## src/rtl/spi_reg_ctrl.sv

```systemverilog
// Command sequencer behind the SPI slave byte receiver: decodes framed write/read
// commands into an 8-bit register file and returns read bytes for the MISO shifter.
module spi_reg_ctrl #(
    parameter int          NUM_REGS = 8,
    parameter int          ADDR_W   = 3,
    parameter logic [7:0]  REG_RST  = 8'h00
) (
    input  logic                  i_clk,
    input  logic                  i_rst_n,
    input  logic                  i_cs_n,
    input  logic                  i_rx_valid,
    input  logic [7:0]            i_rx_data,
    output logic [7:0]            o_tx_data,
    output logic                  o_tx_valid,
    output logic                  o_wr_strobe,
    output logic [ADDR_W-1:0]     o_wr_addr,
    output logic [NUM_REGS*8-1:0] o_regs,
    output logic [7:0]            o_err_cnt
);

    typedef enum logic [2:0] {
        S_IDLE    = 3'd0,
        S_ADDR_WR = 3'd1,
        S_ADDR_RD = 3'd2,
        S_WRITE   = 3'd3,
        S_READ    = 3'd4,
        S_IGNORE  = 3'd5
    } state_t;

    state_t            r_state;
    state_t            w_state_nxt;
    logic [ADDR_W-1:0] r_ptr;
    logic [7:0]        r_regs [NUM_REGS];

    logic              w_wr_en;
    logic              w_tx_addr;
    logic              w_tx_rd;
    logic              w_err_inc;
    logic              w_ptr_ld;
    logic              w_ptr_inc;
    logic              w_addr_bad;
    logic [ADDR_W-1:0] w_addr_byte;
    logic [ADDR_W-1:0] w_ptr_next;

    assign w_addr_byte = i_rx_data[ADDR_W-1:0];
    assign w_addr_bad  = ({1'b0, i_rx_data} >= 9'(NUM_REGS));
    assign w_ptr_next  = (r_ptr == ADDR_W'(NUM_REGS - 1)) ? {ADDR_W{1'b0}} : r_ptr + ADDR_W'(1);

    // State register; a reset taken mid-frame leaves the rest of that frame ignored.
    always_ff @(posedge i_clk) begin
        if (!i_rst_n) begin
            r_state <= i_cs_n ? S_IDLE : S_IGNORE;
        end else begin
            r_state <= w_state_nxt;
        end
    end

    // Next-state and per-byte action decode; chip-select release overrides any byte.
    always_comb begin
        w_state_nxt = r_state;
        w_wr_en     = 1'b0;
        w_tx_addr   = 1'b0;
        w_tx_rd     = 1'b0;
        w_err_inc   = 1'b0;
        w_ptr_ld    = 1'b0;
        w_ptr_inc   = 1'b0;
        if (i_cs_n) begin
            w_state_nxt = S_IDLE;
        end else if (i_rx_valid) begin
            case (r_state)
                S_IDLE: begin
                    case (i_rx_data)
                        8'h01:   w_state_nxt = S_ADDR_WR;
                        8'h02:   w_state_nxt = S_ADDR_RD;
                        default: begin
                            w_state_nxt = S_IGNORE;
                            w_err_inc   = 1'b1;
                        end
                    endcase
                end
                S_ADDR_WR, S_ADDR_RD: begin
                    if (w_addr_bad) begin
                        w_state_nxt = S_IGNORE;
                        w_err_inc   = 1'b1;
                    end else begin
                        w_ptr_ld    = 1'b1;
                        w_tx_addr   = (r_state == S_ADDR_RD);
                        w_state_nxt = (r_state == S_ADDR_RD) ? S_READ : S_WRITE;
                    end
                end
                S_WRITE: begin
                    w_wr_en   = 1'b1;
                    w_ptr_inc = 1'b1;
                end
                S_READ: begin
                    w_tx_rd   = 1'b1;
                    w_ptr_inc = 1'b1;
                end
                S_IGNORE: w_state_nxt = S_IGNORE;
                default:  w_state_nxt = S_IDLE;
            endcase
        end else begin
            w_state_nxt = r_state;
        end
    end

    // Register file, pointer, strobes, read-back byte and saturating error counter.
    always_ff @(posedge i_clk) begin
        if (!i_rst_n) begin
            r_ptr       <= {ADDR_W{1'b0}};
            o_tx_data   <= 8'h00;
            o_tx_valid  <= 1'b0;
            o_wr_strobe <= 1'b0;
            o_wr_addr   <= {ADDR_W{1'b0}};
            o_err_cnt   <= 8'h00;
            for (int i = 0; i < NUM_REGS; i++) begin
                r_regs[i] <= REG_RST;
            end
        end else begin
            o_tx_valid  <= w_tx_addr | w_tx_rd;
            o_wr_strobe <= w_wr_en;
            if (w_ptr_ld) begin
                r_ptr <= w_addr_byte;
            end else if (w_ptr_inc) begin
                r_ptr <= w_ptr_next;
            end
            if (w_wr_en) begin
                r_regs[r_ptr] <= i_rx_data;
                o_wr_addr     <= r_ptr;
            end
            // Reads sample the register that the pointer lands on, before any later write.
            if (w_tx_addr) begin
                o_tx_data <= r_regs[w_addr_byte];
            end else if (w_tx_rd) begin
                o_tx_data <= r_regs[w_ptr_next];
            end
            if (w_err_inc && (o_err_cnt != 8'hFF)) begin
                o_err_cnt <= o_err_cnt + 8'h01;
            end
        end
    end

    for (genvar g = 0; g < NUM_REGS; g++) begin : g_pack
        assign o_regs[8*g +: 8] = r_regs[g];
    end

endmodule
```

## config.mk

```make
export PLATFORM = asap7
export DESIGN_NAME = spi_reg_ctrl
export DESIGN_NICKNAME = d
export VERILOG_FILES = /design/src/rtl/spi_reg_ctrl.sv
export SDC_FILE = /design/constraint.sdc
export NUM_CORES = 1
export LEC_CHECK = 0
export BUFFER_PORTS_ARGS = -buffer_cell BUFx2_ASAP7_75t_R
export CAP_MARGIN = 20
export CORE_UTILIZATION = 60
export CORNER = WC
export CTS_CLUSTER_DIAMETER = 40
export DETAILED_ROUTE_END_ITERATION = 10
export PLACE_DENSITY = 0.85
export SLEW_MARGIN = 20
export SYNTH_ARGS = -nofsm -noshare
export SYNTH_HDL_FRONTEND = slang
export SYNTH_SLANG_ARGS = --single-unit
```

## constraint.sdc

```tcl
# times in ps, capacitances in fF
create_clock -name i_clk -period 1220 [get_ports i_clk]
set_clock_uncertainty 15 [all_clocks]
set_input_delay 244 -clock i_clk [delete_from_list [all_inputs] [get_ports i_clk]]
set_output_delay 244 -clock i_clk [all_outputs]
set_load 2 [all_outputs]
```

==> metrics.md, run 1 <==
| Metric | Value |
|---|---|
| Clock Latency Late Sink | `about 96 ps` |
| Fin crit period | `612 ps` |
| Vias | `around 6,300` |
| Slew margin rel. | `19.5%` |
| Status | `finished, final reports clean` |
| Gr ovfl total | `0` |
| CP Class | `primary input to flip-flop` |
| Routability cong. | `roughly 0.57` |
| Synth cell types | `33` |
| Final net count | `728` |
| Switching part of the total | `between 20% and 30%` |
| # DRC | `0` |
| #FFs+latches synth | `just over 90` |
| Post-cts sizing count | `0` |
| Fin. Hold Viols | `0` |
| Final Max Tran Viols | `0` |
| VDD IR max | `about 1.2 mV` |
| Clk pwr share | `a little under two fifths` |
| Final setup fails | `0` |
| Sequential power share | `52.7%` |
| # rows | `41` |
| TNS Setup | `0 ps` |
| Die Area | `approximately 170 um^2` |
| Crit start category | `primary input` |
| Hold Path Class | `flip-flop to flip-flop` |
| Leading area contributor after synthesis | `DFFHQNx1` |
| CTS Sinks | `91` |
| Internal | `roughly 100 uW` |
| DR iter-0 viols | `141` |
| Largest net degree at the start of global routing | `48` |
| YS warnings | `1` |
| Number of port buffers | `between 90 and 100` |
| Area growth syn-to-layout | `10.4%` |
| CTS H-Tree Depth | `3` |
| Crit path DAT | `between 600 and 700 ps` |
| Fill cells | `slightly below 700` |
| Final period util | `50.2%` |
| Crit end category | `flip-flop` |
| Clk buf depth | `2` |
| IO Pins | `between 90 and 100` |
| Die Span Y | `~13 um` |
| P_leak | `1.22 uW` |
| Max_cap viols | `0` |
| Root Driver | `BUFx4` |
| Die X-Extent | `about 13 um` |
| Vias/cell | `around 8` |
| Register area share after synthesis | `around a third` |
| Core box area | `roughly 120 um^2` |
| Number of global-route vias before repair | `5,553` |
| CTS clk-pin slew, worst paths | `about 38 ps` |
| Post-DRT Antenna Nets | `0` |
| Setup slack at placement | `slightly below 500 ps` |
| Area of the multi-input gates | `between 40 and 50 um^2` |
| Achievable clock frequency | `about 1600 MHz` |
| Gr usage total | `between 10% and 20%` |
| CTS Buf Count | `9` |
| Register area | `between 20 and 30 um^2` |
| RSZ-0062 raised after global routing | `no` |
| Hold buffer count at CTS | `0` |
| Fraction of layout cells with a size suffix above 1 | `a little under a third` |
| Routed wire length | `roughly 1800 um` |
| Global-route wire length before repair | `approximately 2800 um` |
| Worst Slack Setup Final | `between 600 and 700 ps` |
| Mapped Cells | `around 660` |
| Worst EP required | `between 1000 and 1500 ps` |
| Pre-Repair DR Iteration Count | `4` |
| NetSw | `31.6 uW` |
| Syn avg cell area | `around 0.12 um^2` |
| Initial Util | `61.1%` |
| Top post-synthesis cells by area | `DFFHQNx1 (35%), OA211x2 (11%), AND3x1 (9.6%)` |
| Worst Tran Pin Value | `~260 ps` |
| Crit-path max FO | `33` |
| Detailed-route wire length per cell | `about 2.3 um` |
| ANT cells | `0` |
| Post-synth net total | `roughly 670` |
| Dpl hpwl | `approximately 1400 um` |
| Share of Yosys cell area claimed by the top area cell type | `35.1%` |
| Logic pwr share | `10.2%` |
| TritonCTS clock tree | `built` |
| Post-CTS Setup Inserts | `0` |
| Post-Syn Area | `between 70 and 80 um^2` |
| Power density cells | `1620 mW/mm^2` |
[cell usage in the layout, fill, tap and decap left out, types with 5 or more instances in the layout]
| cell | n |
|---|---|
| AO21x1 | 81 |
| OR3x1 | 17 |
| DFFHQNx1 | 90 |
| AND2x2 | 13 |
| INVx1 | 98 |
| OA211x2 | 73 |
| AND3x1 | 83 |
| NOR2x1 | 10 |
| OR4x1 | 15 |
| BUFx2 | 99 |
| OA21x2 | 8 |
| NAND2x1 | 75 |
| XNOR2x2 | 5 |
| BUFx4 | 9 |
[power by group through the flow]
stage | Clock, uW | Sequential, uW | Combinational [uW]
floorplan | 0 | 73.5 | 12.9
finish | 50.1 | 71.2 | 13.7
global placement | 0 | 74.1 | 13.2
detailed placement | 0 | 74.1 | 13.4
CTS | 50.1 | 71.2 | 13.5
global route | 52.0 | 71.2 | 14.3
[sequential cells by signal, summed over array words and instances (netlist names)]
name         count
o_err_cnt        8
o_tx_data        8
o_tx_valid       1
o_wr_addr        3
o_wr_strobe      1
r_ptr            3
r_regs          64
r_state          3
[worst paths after layout]
| path | start | depth (start not counted) | slack, ps | endpoint |
|---|---|---|---|---|
| setup / recovery | i_rx_data[0] | 8 | 608 | o_tx_data[7]$_SDFFE_PN0P_ |
| hold / removal | o_err_cnt[7]$_SDFFE_PN0P_ | 1 | 71 | o_err_cnt[7]$_SDFFE_PN0P_ |
| hold reg to reg | o_err_cnt[7]$_SDFFE_PN0P_ | 1 | 71 | o_err_cnt[7]$_SDFFE_PN0P_ |
| setup reg to reg | r_ptr[1]$_SDFFE_PN0P_ | 4 | 633 | r_regs[5][7]$_SDFFCE_PN0P_ |
[cell usage after synthesis]
library cell  instances
OA211x2              73
AOI221x1              1
OR3x2                 1
OR5x1                 2
AO22x1                3
OA21x2                8
NOR3x1                2
INVx4                 1
AND5x1                1
XNOR2x2               5
AND4x1                4
BUFx2                40
DFFHQNx1             91
NOR2x1               10
OAI21x1               4
BUFx3                 5
AND3x1               83
INVx1                98
BUFx5                 1
OR2x2                 3
AO222x2               3
XNOR2x1               1
OR4x1                15
BUFx6f                4
OAI22x1               2
NAND2x1              75
AND2x2               13
AO32x1                1
AO21x1               81
BUFx4f                3
OR3x1                17
AOI21x1               4
XOR2x2                1
[layer usage]
metal  vias up  routed length, um  track usage, %
M7           -                  0               0
M6           0                  0               0
M5           0                 54            3.50
M4          70                272            3.53
M3         619                873            25.0
M2        3265                641            30.1
M1        2358                  -               -
[layout make-up]
type,instances,share of cell area (%)
Timing Repair Buffer,102,9.12
Multi-Input combinational cell,413,48.3
Tap cell,82,2.86
Inverter,99,5.24
Sequential cell,91,31.8
Clock inverter,1,0.0873
Clock buffer,15,2.58
[cell families after synthesis]
kind of cell           synth area share [%]
AND/OR/NAND/NOR                        26.8
AO/OA/AOI/OAI                          25.0
buffers and inverters                  11.6
flip-flops                             35.1
XOR/XNOR                               1.50
[worst max-delay path: stages]
cell and delay [ps]:
BUFx3 68, BUFx2 95, BUFx6f 57, NAND2x1 17, OA211x2 55, OR4x1 60
AO21x1 33, OA211x2 49
[per-stage QoR]
step	hold WS [ps]	total power, uW	util (%)	std cells	instance area [um^2]
4_1_cts	71.8	135	67.2	801	83.2
2_1_floorplan	65.8	86.4	-	656	75.6
3_3_place_gp	68.6	87.3	65.4	785	81.0
3_5_place_dp	71.3	87.6	65.4	785	81.0
6_report	70.9	135	67.5	803	83.5
5_1_grt	77.6	137	67.5	803	83.5
Power figures use the tool's default switching activity.
==> inputs of run 2 (changes only) <==
Settings changed: CORE_UTILIZATION 60 to 52, PLACE_DENSITY 0.85 to 0.79.
Clock period 1220 ps to 520 ps, I/O delays scaled along.
==> metrics.md, run 2 (synthesized netlist as in run 1, its figures left out) <==
| Metric | Value |
|---|---|
| CTS Buf Count | `9` |
| Worst Tran Pin Value | `225 ps` |
| Max_cap viols | `0` |
| Fin. Hold Viols | `0` |
| Area growth syn-to-layout | `12.0%` |
| Vias | `6,350` |
| Die X-Extent | `between 10 and 15 um` |
| Crit start category | `flip-flop` |
| CTS H-Tree Depth | `3` |
| P_leak | `1.24 uW` |
| CTS clk-pin slew, worst paths | `between 30 and 40 ps` |
| VDD IR max | `about 1.2 mV` |
| Final period util | `93.5%` |
| Final Max Tran Viols | `0` |
| Achievable clock frequency | `2060 MHz` |
| TNS Setup | `0 ps` |
| Detailed-route wire length per cell | `approximately 2.3 um` |
| CP Class | `flip-flop to flip-flop` |
| # DRC | `0` |
| Status | `finished, final reports clean` |
| ANT cells | `0` |
| Gr ovfl total | `0` |
| Global-route wire length before repair | `2890 um` |
| Slew margin rel. | `between 20% and 30%` |
| Root Driver | `BUFx4` |
| Power density cells | `between 3000 and 4000 mW/mm^2` |
| Fraction of layout cells with a size suffix above 1 | `33.2%` |
| Pre-Repair DR Iteration Count | `4` |
| Fill cells | `around 800` |
| Number of global-route vias before repair | `5,618` |
| Post-CTS Setup Inserts | `0` |
| Crit end category | `flip-flop` |
| Worst EP required | `595 ps` |
| Die Span Y | `around 14 um` |
| Crit path DAT | `562 ps` |
| Area of the multi-input gates | `between 40 and 50 um^2` |
| M3 WL post-DR | `approximately 940 um` |
| DR iter-0 viols | `roughly 230` |
| # rows | `44` |
| Max FFs per register | `64` |
| Most common cell after layout, fill and taps aside | `BUFx2` |
| Vias/cell | `around 7.7` |
| Largest net degree at the start of global routing | `88` |
| Gr usage total | `a little under an eighth` |
| Number of port buffers | `96` |
| RSZ-0062 raised after global routing | `no` |
| Core box area | `~140 um^2` |
| CTS Sinks | `91` |
| Most flop-heavy register | `r_regs` |
| Hold Path Class | `primary input to flip-flop` |
| Wl on M2 | `~670 um` |
| Die Area | `approximately 200 um^2` |
| Hold buffer count at CTS | `0` |
| Clock Latency Late Sink | `roughly 95 ps` |
| Fin crit period | `roughly 490 ps` |
| Largest regs | `r_regs: 64 flops, o_err_cnt: 8 flops, o_tx_data: 8 flops` |
| Core Util, Final | `59.5%` |
| Initial Util | `53.1%` |
| Final setup fails | `0` |
| Final net count | `747` |
| M4 Routed Length | `248 um` |
| Dpl hpwl | `about 1400 um` |
| Post-cts sizing count | `0` |
| Post-DRT Antenna Nets | `0` |
| Register area | `between 20 and 30 um^2` |
| Commonest non-fill, non-tap cells in the layout | `BUFx2 (114), INVx1 (98), DFFHQNx1 (90)` |
| IO Pins | `97` |
| Clk buf depth | `2` |
| Crit-path max FO | `roughly 60` |
| TritonCTS clock tree | `built` |
| Routability cong. | `between 0.6 and 0.7` |
| Routed wire length | `roughly 1900 um` |
-- run 2: cell types whose count changed in the layout (fill, tap and decap cells not counted) --
cell,previous run,this run
BUFx10,3,1
BUFx2,99,114
BUFx5,0,2
BUFx24,1,0
BUFx6f,2,5
BUFx4f,1,2
-- run 2: critical path, stage by stage, from the launching register on --
cell      delay (ps)
DFFHQNx3         117
BUFx6f            57
AND2x2            82
AO222x2           73
OA211x2           50
OA211x2           49
-- run 2: worst paths after layout --
kind | from | to | slack [ps] | cells past startpoint
max | r_ptr[1]$_SDFFE_PN0P_ | o_tx_data[7]$_SDFFE_PN0P_ | 34 | 5
min | i_rx_data[1] | r_regs[0][1]$_SDFFCE_PN0P_ | 42 | 2
max reg2reg | r_ptr[1]$_SDFFE_PN0P_ | o_tx_data[7]$_SDFFE_PN0P_ | 34 | 5
min reg2reg | o_err_cnt[7]$_SDFFE_PN0P_ | o_err_cnt[7]$_SDFFE_PN0P_ | 70 | 1
-- run 2: area by class of cell --
class                   instances  share of cell area, %
clock buffers                  14                   1.77
clock inverters                 1                 0.0861
inverters                      99                   5.16
multi-input cells             413                   47.6
flip-flops and latches         91                   31.4
well taps                      88                   3.03
repair buffers                121                   11.0
-- run 2: report_power, final --
part	switching (uW)	internal, uW	total, uW
clock	51.8	39.7	91.5
sequential	1.43	164	166
combinational	19.1	13.9	34.0
-- run 2: metal layers --
metal,track usage (%),share of wire (%)
M7,0,0
M5,3.15,2.9
M2,26.5,35
M4,3.40,13
M6,0,0
M3,23.9,49
-- run 2: metrics by stage --
| step | total power, uW | setup slack (ps) | std cells | hold slack [ps] | instance area [um^2] |
|---|---|---|---|---|---|
| 3_3_place_gp | 206 | 5.28 | 812 | 68.0 | 83.1 |
| 3_5_place_dp | 206 | 4.06 | 812 | 69.7 | 83.1 |
| 4_1_cts | 291 | 60.4 | 827 | 39.9 | 84.7 |
| 6_report | 291 | 33.8 | 827 | 42.2 | 84.7 |
| 2_1_floorplan | 201 | 6.84 | 656 | 65.8 | 75.6 |
| 5_1_grt | 297 | 46.2 | 827 | 35.7 | 84.7 |
==> inputs of run 3 (changes only) <==
Settings changed: CELL_PAD_IN_SITES_DETAIL_PLACEMENT set to 1, CELL_PAD_IN_SITES_GLOBAL_PLACEMENT set to 1, CORE_UTILIZATION 52 to 40, PLACE_DENSITY 0.79 to not set, PLACE_DENSITY_LB_ADDON set to 0.1, SETUP_SLACK_MARGIN set to 40.0.
==> metrics.md, run 3 (synthesized netlist as in run 1, its figures left out) <==
| Metric | Value |
|---|---|
| Post-CTS Setup Inserts | `0` |
| Initial Util | `about 40%` |
| Vias | `between 6,000 and 7,000` |
| Final setup fails | `0` |
| Die Area | `248 um^2` |
| Final hold slack | `about 42 ps` |
| Detailed-route wire length per cell | `2.63 um` |
| Most flop-heavy register | `r_regs` |
| Gr usage total | `between 10% and 20%` |
| Fin crit period | `around 470 ps` |
| Crit end category | `flip-flop` |
| DR iter-0 viols | `roughly 140` |
| Max_cap viols | `0` |
| Clk buf depth | `2` |
| P_leak | `between 1 and 1.5 uW` |
| Logic pwr share | `10.8%` |
| Core box area | `around 190 um^2` |
| IO Pins | `97` |
| Power Total | `328 uW` |
| Most common cell after layout, fill and taps aside | `BUFx2` |
| Placement Cell Area | `about 84 um^2` |
| VDD IR max | `1.32 mV` |
| CTS Buf Count | `9` |
| Power density cells | `between 3000 and 4000 mW/mm^2` |
| Achievable clock frequency | `2140 MHz` |
| Final period util | `89.8%` |
| Root Driver | `BUFx4` |
| Number of global-route vias before repair | `5,909` |
| Clk pwr share | `just under 40%` |
| NetSw | `82.2 uW` |
| Clock Latency Late Sink | `slightly below 100 ps` |
| RSZ-0062 raised after global routing | `no` |
| Hold Path Class | `primary input to flip-flop` |
| Largest regs | `r_regs: 64 flops, o_err_cnt: 8 flops, o_tx_data: 8 flops` |
| Final Max Tran Viols | `0` |
| Die X-Extent | `15.8 um` |
| # DRC | `0` |
| Fraction of layout cells with a size suffix above 1 | `about a third` |
| CTS H-Tree Depth | `3` |
| Status | `finished, final reports clean` |
| Largest net degree at the start of global routing | `approximately 90` |
| Post-cts sizing count | `0` |
| Crit start category | `flip-flop` |
| Final net count | `750` |
| Final instance area | `86.0 um^2` |
| Pre-Repair DR Iteration Count | `3` |
| TritonCTS clock tree | `built` |
| Internal | `~250 uW` |
| ANT cells | `0` |
| Max FFs per register | `between 60 and 70` |
| Hold buffer count at CTS | `0` |
| Switching part of the total | `between 20% and 30%` |
| Crit path DAT | `529 ps` |
| Area growth syn-to-layout | `13.8%` |
| Vias/cell | `between 7 and 8` |
| Crit-path max FO | `9` |
| Sequential power share | `between 50 and 60%` |
| Worst EP required | `just under 600 ps` |
| Dpl hpwl | `around 1700 um` |
| CTS clk-pin slew, worst paths | `43 ps` |
| Fin. Hold Viols | `0` |
| Number of port buffers | `between 90 and 100` |
| Global-route wire length before repair | `between 3000 and 4000 um` |
| Gr ovfl total | `0` |
| Post-DRT Antenna Nets | `0` |
| Routed wire length | `2220 um` |
| CTS Sinks | `91` |
| CP Class | `flip-flop to flip-flop` |
| Commonest non-fill, non-tap cells in the layout | `BUFx2 (115), INVx1 (98), DFFHQNx1 (90)` |
| # rows | `50` |
| Worst Tran Pin Value | `approximately 230 ps` |
| Slew margin rel. | `between 20% and 30%` |
| Routability cong. | `roughly 0.58` |
| Die Span Y | `15.8 um` |
==> run 3: cell types whose count changed in the layout (fill, tap and decap cells not counted) <==
cell / previous run / this run
INVx5: 0 / 1
INVx6: 0 / 1
BUFx4f: 2 / 1
BUFx24: 0 / 2
BUFx3: 2 / 4
INVx3: 1 / 0
AND4x1: 4 / 3
BUFx5: 2 / 5
NAND2x2: 0 / 1
NAND2x1: 75 / 74
BUFx6f: 5 / 1
BUFx2: 114 / 115
AND4x2: 0 / 1
==> run 3: cell type report <==
| class | count | area, um^2 |
|---|---|---|
| Inverter | 99 | 4.37 |
| Clock buffer | 14 | 2.19 |
| Sequential cell | 91 | 26.6 |
| Timing Repair Buffer | 124 | 9.39 |
| Clock inverter | 2 | 0.219 |
| Fill cell | 1345 | 99.1 |
| Multi-Input combinational cell | 413 | 40.4 |
| Tap cell | 100 | 2.92 |
==> run 3: per-layer routing <==
layer  vias to the layer above  routed length [um]  track usage, %
M6                           0                   0               0
M1                        2403                   -               -
M2                        3545                 886            24.7
M4                          61                 173            2.09
M3                         359                1100            22.2
M5                           0                  61            2.69
M7                           -                   0               0
==> run 3: critical path, stage by stage, from the launching register on <==
cell and delay [ps]:
DFFHQNx1 94, BUFx2 58, AND3x1 46, OA21x2 40
OA211x2 57, AND4x2 67, XNOR2x1 35, AND2x2 33
==> run 3: power groups by stage <==
stage	Combinational, uW	Sequential [uW]	Clock, uW
global route	36.8	165	133
floorplan	30.2	172	0
detailed placement	35.1	172	0
global placement	34.7	172	0
finish	35.3	165	128
CTS	35.2	165	128
==> run 3: path summary, 6_finish.rpt <==
check | startpoint | to | slack [ps] | cells past startpoint
setup reg to reg | r_state[0]$_DFFE_PP_ | o_err_cnt[3]$_SDFFE_PN0P_ | 53 | 7
hold reg to reg | o_err_cnt[7]$_SDFFE_PN0P_ | o_err_cnt[7]$_SDFFE_PN0P_ | 71 | 1
hold / removal | i_cs_n | r_state[0]$_DFFE_PP_ | 42 | 3
setup / recovery | r_state[0]$_DFFE_PP_ | o_err_cnt[3]$_SDFFE_PN0P_ | 53 | 7
==> run 3: per-stage QoR <==
step,setup slack [ps],std cells,util [%],setup TNS (ps)
floorplan,15.6,656,-,0
global placement,-6.56,827,45.2,-6.56
detailed placement,-7.94,827,45.2,-7.94
CTS,54.4,843,46.5,0
global route,43.3,843,46.5,0
finish,53.0,843,46.5,0
